--- src/rtl/yarp_pkg.sv ---
// Shared core package: vector row type, load/store sequencer state encoding
// and vector geometry constants.
package yarp_pkg;

  localparam int VEC_WORDS_PER_ROW = 4;

  typedef logic [127:0] vec_row_t;

  typedef enum logic [1:0] {
    IDLE,
    REQ,
    WAIT_R,
    DONE
  } vls_state_e;

endpackage

--- src/rtl/vec_ldst_seq.sv ---
// Vector load/store sequencer: splits a ROWS x ROW_BITS transfer into 32-bit
// req/gnt/rvalid word accesses. Optional misaligned-base trap: VEC_LDST_ERR_EN.
module vec_ldst_seq
  import yarp_pkg::*;
#(
  parameter int ROWS       = 4,
  parameter int ROW_BITS   = 128,
  parameter int ROW_STRIDE = 16
) (
  input  logic                     clk,
  input  logic                     reset_n,
  input  logic                     start_load_i,
  input  logic                     start_store_i,
  input  logic [31:0]              base_addr_i,
  input  logic [ROWS*ROW_BITS-1:0] st_data_i,
  output logic                     busy_o,
  output logic                     done_o,
  output logic [ROWS*ROW_BITS-1:0] ld_data_o,
  output logic                     err_o,
  output logic                     mem_req_o,
  output logic                     mem_wr_o,
  output logic [31:0]              mem_addr_o,
  output logic [31:0]              mem_wdata_o,
  input  logic                     mem_gnt_i,
  input  logic                     mem_rvalid_i,
  input  logic [31:0]              mem_rdata_i
);

  localparam int WPR = ROW_BITS / 32;
  localparam int RW  = (ROWS > 1) ? $clog2(ROWS) : 1;
  localparam int WW  = (WPR > 1) ? $clog2(WPR) : 1;

  vls_state_e    state_q, state_d;
  logic [RW-1:0] row_q, row_d;
  logic [WW-1:0] word_q, word_d;
  logic [31:0]   row_addr_q, row_addr_d;
  logic          wr_q, wr_d;
  logic [31:0]   st_buf_q [ROWS][WPR];
  logic [31:0]   st_buf_d [ROWS][WPR];
  logic [31:0]   ld_buf_q [ROWS][WPR];
  logic [31:0]   ld_buf_d [ROWS][WPR];

  logic        start;
  logic        last_word;
  logic        advance;
  logic        misaligned;
  logic [31:0] base_aligned;

  assign start     = start_load_i | start_store_i;
  assign last_word = (row_q == RW'(ROWS - 1)) && (word_q == WW'(WPR - 1));

`ifdef VEC_LDST_ERR_EN
  logic err_q, err_d;
  assign misaligned   = |base_addr_i[1:0];
  assign base_aligned = base_addr_i;
`else
  // Low address bits are simply dropped, so a misaligned base reads/writes
  // the enclosing word-aligned block.
  assign misaligned   = 1'b0;
  assign base_aligned = base_addr_i & 32'hFFFF_FFFC;
`endif

  always_comb begin
    state_d    = state_q;
    row_d      = row_q;
    word_d     = word_q;
    row_addr_d = row_addr_q;
    wr_d       = wr_q;
    st_buf_d   = st_buf_q;
    ld_buf_d   = ld_buf_q;
    advance    = 1'b0;
`ifdef VEC_LDST_ERR_EN
    err_d      = 1'b0;
`endif

    case (state_q)
      IDLE: begin
        if (start) begin
          wr_d       = ~start_load_i;
          row_d      = '0;
          word_d     = '0;
          row_addr_d = base_aligned;
          if (!start_load_i) begin
            for (int r = 0; r < ROWS; r++) begin
              for (int w = 0; w < WPR; w++) begin
                st_buf_d[r][w] = st_data_i[r*ROW_BITS + 32*w +: 32];
              end
            end
          end
          if (misaligned) begin
            state_d = DONE;
`ifdef VEC_LDST_ERR_EN
            err_d   = 1'b1;
`endif
          end else begin
            state_d = REQ;
          end
        end
      end

      REQ: begin
        if (mem_gnt_i) begin
          if (!wr_q) begin
            state_d = WAIT_R;
          end else if (last_word) begin
            state_d = DONE;
          end else begin
            advance = 1'b1;
          end
        end
      end

      WAIT_R: begin
        if (mem_rvalid_i) begin
          ld_buf_d[row_q][word_q] = mem_rdata_i;
          if (last_word) begin
            state_d = DONE;
          end else begin
            advance = 1'b1;
            state_d = REQ;
          end
        end
      end

      DONE: begin
        state_d = IDLE;
      end

      default: begin
        state_d = IDLE;
      end
    endcase

    // Row base is accumulated rather than multiplied; word offset is added on output.
    if (advance) begin
      if (word_q == WW'(WPR - 1)) begin
        word_d     = '0;
        row_d      = row_q + RW'(1);
        row_addr_d = row_addr_q + 32'(ROW_STRIDE);
      end else begin
        word_d     = word_q + WW'(1);
      end
    end
  end

  always_ff @(posedge clk or negedge reset_n) begin
    if (!reset_n) begin
      state_q    <= IDLE;
      row_q      <= '0;
      word_q     <= '0;
      row_addr_q <= '0;
      wr_q       <= 1'b0;
      for (int r = 0; r < ROWS; r++) begin
        for (int w = 0; w < WPR; w++) begin
          st_buf_q[r][w] <= '0;
          ld_buf_q[r][w] <= '0;
        end
      end
    end else begin
      state_q    <= state_d;
      row_q      <= row_d;
      word_q     <= word_d;
      row_addr_q <= row_addr_d;
      wr_q       <= wr_d;
      st_buf_q   <= st_buf_d;
      ld_buf_q   <= ld_buf_d;
    end
  end

`ifdef VEC_LDST_ERR_EN
  always_ff @(posedge clk or negedge reset_n) begin
    if (!reset_n) begin
      err_q <= 1'b0;
    end else begin
      err_q <= err_d;
    end
  end

  assign err_o = err_q & (state_q == DONE);
`else
  assign err_o = 1'b0;
`endif

  assign busy_o      = (state_q != IDLE);
  assign done_o      = (state_q == DONE);
  assign mem_req_o   = (state_q == REQ);
  assign mem_wr_o    = mem_req_o & wr_q;
  assign mem_addr_o  = row_addr_q + (32'(word_q) << 2);
  assign mem_wdata_o = st_buf_q[row_q][word_q];

  for (genvar gi = 0; gi < ROWS; gi++) begin : g_ld_row
    for (genvar gj = 0; gj < WPR; gj++) begin : g_ld_word
      assign ld_data_o[gi*ROW_BITS + 32*gj +: 32] = ld_buf_q[gi][gj];
    end
  end

endmodule

--- config.mk ---
export PLATFORM = ihp-sg13g2
export DESIGN_NAME = vec_ldst_seq
export DESIGN_NICKNAME = d
export VERILOG_FILES = /design/src/rtl/yarp_pkg.sv /design/src/rtl/vec_ldst_seq.sv
export SDC_FILE = /design/constraint.sdc
export NUM_CORES = 1
export LEC_CHECK = 0
export BUFFER_PORTS_ARGS = -buffer_cell sg13g2_buf_2
export CORE_ASPECT_RATIO = 0.7
export CORE_MARGIN = 25
export CORE_UTILIZATION = 35
export DETAILED_ROUTE_END_ITERATION = 10
export PLACE_DENSITY = 0.56
export SLEW_MARGIN = 20
export SYNTH_ARGS = -nofsm -noshare
export SYNTH_HDL_FRONTEND = slang
export SYNTH_SLANG_ARGS = --single-unit
--- constraint.sdc ---
create_clock -name clk -period 1.8 [get_ports clk]
set_input_delay 0.09 -clock clk [delete_from_list [all_inputs] [get_ports clk]]
set_output_delay 0.09 -clock clk [all_outputs]
set_load 0.01 [all_outputs]
==> key figures, run 1 <==
Logic synthesis
  • Yosys top cell by area: dfrbpq_1
  • Syn avg cell area: 29.23 sq um
  • Most frequent cells after synthesis: dfrbpq_1, mux2_1, mux4_1
  • Most used DFF post-synth: dfrbpq_1
  • Top cells by area, synth: dfrbpq_1, mux2_1, mux4_1
  • Post-synthesis cell type count: 36
  • Syn nets: between 3000 and 4000
  • Mapped Cells: 2850
  • Ys Warns: 1
  • Post-synth top area share: between 60% and 70%
  • Count leader, synth: dfrbpq_1
  • #FFs+latches synth: roughly 1100
  • Synth Cell Area: 83300 sq um
  • Register area share after synthesis: roughly 63%

STA
  • PnR worst setup slack: -0.1239 ns
  • Final setup violation count: 3
  • Period utilization: 106.9%
  • Final hold vios: 0
  • F_max: 519.8 MHz
  • Pins over their fanout limit: 1
  • Tmin final: between 1.5 and 2 ns
  • Slew headroom: 82.59%
  • Slew Viols, Final: 0
  • Hold WS: 0.1600 ns
  • Setup Skew: ~0.05 ns
  • Transition time at the pin with the least slew margin: 0.4366 ns
  • RSZ-0062 raised after global routing: yes

Finish
  • Layout cell share with drive strength beyond 1: between 30% and 40%
  • FF/Latch Area: between 50000 and 60000 sq um
  • Footprint of the multi-input gates: 27690 sq um
  • Filler instances: 12070
  • Non-Filler Instances: about 5300
  • Synth-to-Final Area Change: 42.99%
  • Final nets: around 6000
  • Fin util: 50.58%

GRT
  • Total GRT Usage: 11.29%
  • GRT overflow: 0
  • Largest net degree at the start of global routing: 17
  • Vias in the first global route: around 36000
  • First-pass GRT wire length: between 300000 and 400000 microns
  • Antenna violations before repair: 6

Die
  • Ports: roughly 1200
  • Core Area: 235500 sq um
  • Std cell rows: around 110
  • N_taps: 0
  • Die height: around 460 microns
  • Die Span X: ~630 microns
  • Die area: roughly 290000 sq um
  • Initial core utilization: 35.37%

Worst setup path
  • Crit Path Max Fanout: 6
  • Worst Reg2Reg Path Length in Cells: 19
  • Worst Setup End Kind: flip-flop
  • WS Path Type: flip-flop to flip-flop
  • Worst endpoint required time: 2.10 ns
  • R2R Setup Slk: -0.12 ns
  • CP startpoint kind: flip-flop
  • Critical path arrival: approximately 2.2 ns

Pwr
  • Peak VDD IR: between 8 and 9 mV
  • LEAKAGE: about 8500 nW
  • Power per cell area: 696.8 nW/um^2

Detailed routing
  • Wire per inst: about 51 microns
  • Vias per cell: around 6.5
  • Iteration-0 DRC Markers: roughly 2600
  • Drt drc: 0
  • Post-route ant nets: 0
  • First drt pass iteration count: 5
  • Vias: between 30000 and 40000
  • Routed WL: roughly 270000 microns

Clock network
  • Htree depth: 5
  • CTS Buf Count: 182
  • CTS root buf: buf_16
  • Clk sink count: approximately 1100
  • Later-pin clock latency in the skew report: around 0.47 ns
  • Clk pin slew, worst setup/hold paths: roughly 0.03 ns
  • CTS tree: done
  • Clock tree buffer depth: 4

Placed design
  • Dpl cells: about 4300
  • RePlAce Congestion: around 0.6
  • DP HPWL: about 210000 microns
  • IO Port Bufs: around 1200

Run
  • Max-Cap Viols: 0

Hold path
  • Hold depth: 4
  • Worst hold path type: primary input to flip-flop

Status
  • Status: finished, violations left
  • Failing checks: fanout limit, setup timing
[critical path: stages (launching register included)]
cell and delay, ns:
dfrbpq_1 0.23, nand3_1 0.13, buf_4 0.12, nor4_2 0.15, buf_2 0.12, buf_1 0.07, buf_1 0.06, buf_1 0.06
buf_1 0.07, buf_1 0.06, buf_1 0.06, buf_1 0.07, buf_1 0.07, buf_1 0.07, buf_1 0.07, buf_1 0.06
buf_1 0.06, nand3_1 0.08, or3_1 0.15, nand3_1 0.04
[routing by layer]
layer,up-vias,share of wire [%],global-route usage (%),wire length [microns]
Metal1,16300,-,-,-
Metal2,17210,53,27.24,143100
Metal3,878,44,18.49,118700
Metal4,10,3.4,0.2355,9339
Metal5,-,0.030,0,81
[layout by cell type, fill, tap and decap left out, drive strengths merged, types with 19 or more instances in the layout]
cell type / Yosys / final
nor2: 44 / 44
mux4: 160 / 160
xnor2: 20 / 20
mux2: 1029 / 1029
dlygate4sd3: 0 / 753
nand2: 35 / 35
o21ai: 19 / 19
nand3: 32 / 32
buf: 292 / 2014
dfrbpq: 1063 / 1063
[power by group]
part	switching [mW]	internal, mW
clock network	7.74	15.1
logic	6.10	9.21
registers	2.95	41.9
[kinds of logic after synthesis]
| logic type | Yosys count | share of synthesized area (%) |
|---|---|---|
| compound gates | 66 | 0.8138 |
| xor+xnor | 31 | 0.5402 |
| buf+inv | 309 | 4.298 |
| flops | 1063 | 62.52 |
| mux | 1189 | 29.73 |
| other cells | 1 | 0.008713 |
| simple gates | 191 | 2.089 |
[worst paths after layout]
path | start | end
worst min-delay path | start_store_i | row_addr_q[0]
worst min register to register | row_addr_q[0] | row_addr_q[0]
worst max register to register | row_addr_q[4] | row_addr_q[25]
min in group asynchronous | reset_n | st_buf_q[115]
worst max-delay path | row_addr_q[4] | row_addr_q[25]
max in group asynchronous | reset_n | st_buf_q[55]
[metrics by stage]
step | setup TNS, ns | power (mW) | cell area (sq um) | setup WS, ns
finish | -0.1463 | 82.99 | 119100 | -0.1239
CTS | -4.361 | 82.24 | 115600 | -0.1599
global placement | 0 | 58.30 | 95700 | 0.1772
floorplan | 0 | 52.60 | 83300 | 0.5415
global route | -7.240 | 85.57 | 119100 | -0.2721
detailed placement | 0 | 58.32 | 95710 | 0.06955
[sequential cells by signal, summed over array words and instances (netlist names)]
name	cells
ld_data_o	512
row_addr_q	32
row_q	2
st_buf_q	512
state_q	2
word_q	2
wr_q	1
[area by class of cell]
type                            instances  area share (%)
Tie cell                                1        0.006093
Antenna cell                            2        0.009140
Clock buffer                          187           7.121
Sequential cell                      1063           43.74
Multi-Input combinational cell       1477           23.25
Inverter                               17         0.07769
Timing Repair Buffer                 2580           25.79
Clock inverter                          1        0.004570
[repair_timing]
item / in CTS / in global routing
hold buffers: 577 / 176
endpoints found under the hold margin: 835 / 183
pin swaps: 17 / 22
gates resized for setup: 148 / 54
endpoints found under the setup margin: 56 / 67
setup buffers: 49 / 43
Power figures use the tool's default switching activity.
==> inputs of run 2 (changes only) <==
==> constraint.sdc (replaced) <==
create_clock -name clk -period 2.5 [get_ports clk]
set_input_delay 0.125 -clock clk [delete_from_list [all_inputs] [get_ports clk]]
set_output_delay 0.125 -clock clk [all_outputs]
set_load 0.01 [all_outputs]
==> key figures, run 2 (same netlist as run 1, synthesis figures left out) <==
Worst setup path
  • WS Path Type: flip-flop to output port
  • Crit-path cells: buf_2, buf_2, buf_2, mux4_1, mux4_1, buf_2
  • R2R Setup Slk: 0.66 ns (+0.78 ns)
  • Slowest stage delay, CP: 0.38 ns (+0.15 ns)
  • Most used cell, CP: buf_2
  • Crit Path Max Fanout: 7 (+1)
  • Worst endpoint required time: 2.38 ns (+0.28 ns)
  • Critical path arrival: 2.10 ns (-0.13 ns)
  • Critical path's slowest cell: mux4_1
  • Worst Setup End Kind: output port
  • CP startpoint kind: flip-flop

Detailed routing
  • Post-route ant nets: 0 (unchanged)
  • WL Metal3: 117300 microns (-1.2%)
  • Wire per inst: 51.70 microns (+1.6%)
  • Drt drc: 0 (unchanged)
  • Iteration-0 DRC Markers: 2558 (-2.1%)
  • Vias: 33880 (-1.5%)
  • Metal4 routed WL: 10320 microns (+11%)
  • Vias per cell: 6.519 (+0.96%)
  • Routed WL: 268700 microns (-0.93%)
  • Metal2 WL: 140900 microns (-1.5%)
  • First drt pass iteration count: 5 (unchanged)

STA
  • Period utilization: around nine tenths
  • Final hold vios: 0 (unchanged)
  • Setup Skew: 0.06231 ns (+0.01228 ns)
  • Transition time at the pin with the least slew margin: 0.5231 ns (+0.08654 ns)
  • Final setup violation count: 0 (-3)
  • Slew headroom: 79.14% (-3.5 points)
  • Pins over their fanout limit: 1 (unchanged)
  • Tmin final: 2.224 ns
  • Setup TNS: 0 ns (+0.1463 ns)
  • Slew Viols, Final: 0 (unchanged)
  • F_max: 449.6 MHz

Status
  • Status: finished, violations left
  • Failing checks: fanout limit

Finish
  • Most frequent cells in the layout: buf_2, dfrbpq_1, mux2_1, dlygate4sd3_1, buf_1
  • Synth-to-Final Area Change: 38.59%
  • Non-Filler Instances: 5197 (-2.5%)
  • Layout cell share with drive strength beyond 1: 28.00% (-2.7 points)
  • Commonest non-fill, non-tap cell in the layout: buf_2
  • Filler instances: 12330 (+2.1%)
  • Final nets: 5771 (-2.3%)
  • Cell area after layout: 115400 sq um (-3.1%)

Pwr
  • Switching Fraction: 20.26% (about the same)
  • Power per cell area: 513.2 nW/um^2 (-26%)
  • Combinational Power Share: 17.8% (-0.6 points)
  • Clk pwr share: 27.7% (about the same)
  • Peak VDD IR: 9.978 mV (+22%)
  • Reg power frac: 54.5% (+0.5 points)
  • LEAKAGE: 8622 nW (+1.4%)
  • Switching power total: 12.00 mW (-29%)
  • P_int: 47.23 mW (-29%)

Placed design
  • IO Port Bufs: 1159 (unchanged)
  • Dpl cells: 4248 (-1.3%)
  • Placed cell area: 94560 sq um (-1.2%)
  • RePlAce Congestion: 0.5847 (-0.22%)
  • DP HPWL: 207000 microns (-1.1%)

Die
  • Core Area: 235500 sq um (unchanged)
  • Die Span X: 633.1 microns (unchanged)
  • Std cell rows: 107 (unchanged)
  • Die height: 458.2 microns (unchanged)
  • Initial core utilization: 35.37% (unchanged)
  • Ports: 1163 (unchanged)
  • Die area: 290100 sq um (unchanged)
  • N_taps: 0 (unchanged)

GRT
  • Vias in the first global route: 35820 (-0.84%)
  • Largest net degree at the start of global routing: 17 (unchanged)
  • First-pass GRT wire length: 347800 microns (-1.3%)
  • Total GRT Usage: 11.14% (-0.15 points)
  • GRT overflow: 0 (unchanged)
  • Antenna violations before repair: 10 (+4)

Clock network
  • CTS root buf: buf_16
  • Clk pin slew, worst setup/hold paths: 0.02 ns (about the same)
  • Clock tree buffer depth: 4 (unchanged)
  • Clk sink count: 1063 (unchanged)
  • Later-pin clock latency in the skew report: 0.48 ns (about the same)
  • CTS tree: done
  • CTS Buf Count: 182 (unchanged)
  • Htree depth: 5 (unchanged)

Run
  • Max-Cap Viols: 0 (unchanged)

Hold path
  • Worst hold path type: primary input to asynchronous set/reset pin
-- run 2: cell count changes in the layout (fill, tap and decap cells not counted), sizes merged --
| cell | change |
|---|---|
| buf | -135 |
| antennanp | +2 |
| dlygate4sd3 | +2 |
-- run 2: path summary, 6_finish.rpt --
check,from,to,cells after the start
worst max-delay path,row_q[0],mem_wdata_o[19],6
max in group asynchronous,reset_n,st_buf_q[188],5
worst min register to register,row_addr_q[0],row_addr_q[0],1
worst min-delay path,reset_n,ld_data_o[289],2
min in group clk,st_data_i[137],st_buf_q[361],3
worst max register to register,state_q[1],ld_data_o[468],7
-- run 2: cell type report --
cell class              count  area [sq um]  share of cell area, %
flip-flops and latches   1063         52080                  45.11
multi-input cells        1477         27640                  23.94
repair buffers           2447         27120                  23.49
clock buffers             187          8482                  7.348
inverters                  17         92.53                0.08016
diodes                      4         21.77                0.01886
tie cells                   1         7.258               0.006287
clock inverters             1         5.443               0.004715
-- run 2: power groups by stage --
stage / combinational, mW / sequential, mW / clock, mW
after CTS: 10.2 / 32.2 / 16.4
after detailed placement: 9.54 / 32.3 / 0
after floorplan: 6.32 / 31.6 / 0
final: 10.5 / 32.3 / 16.4
after global placement: 9.53 / 32.3 / 0
after global routing: 11.3 / 32.7 / 17.1
-- run 2: per-stage QoR --
step | setup WS [ns] | util (%) | total power [mW] | hold slack [ns]
2_1_floorplan | 1.223 | - | 37.87 | 0.2220
3_3_place_gp | 0.4822 | 40.15 | 41.87 | 0.2651
3_5_place_dp | 0.4612 | 40.15 | 41.86 | 0.2662
4_1_cts | 0.003311 | 47.78 | 58.83 | 0.0001391
5_1_grt | -0.06097 | 49.02 | 61.07 | -0.0009729
6_report | 0.2760 | 49.02 | 59.24 | 0.2433
-- run 2: repair_timing --
action                     CTS  global route
hold endpoints to repair   723           189
setup endpoints to repair   12            24
setup buffers                0             2
hold buffers               579           176
pin swaps                    0             1
resized for setup            4             6
-- run 2: layer usage --
layer	share of wire, %	up-vias	track usage (%)
Metal1	-	16000	-
Metal2	52	16980	26.54
Metal3	44	871	18.33
Metal4	3.8	25	0.4725
Metal5	0.064	-	0
-- run 2: worst max-delay path, delay by kind of cell (launching register included) --
family / cells / cell delay (ns)
buffers and inverters: 4 / 0.74
multiplexers: 2 / 0.65
flip-flops: 1 / 0.29
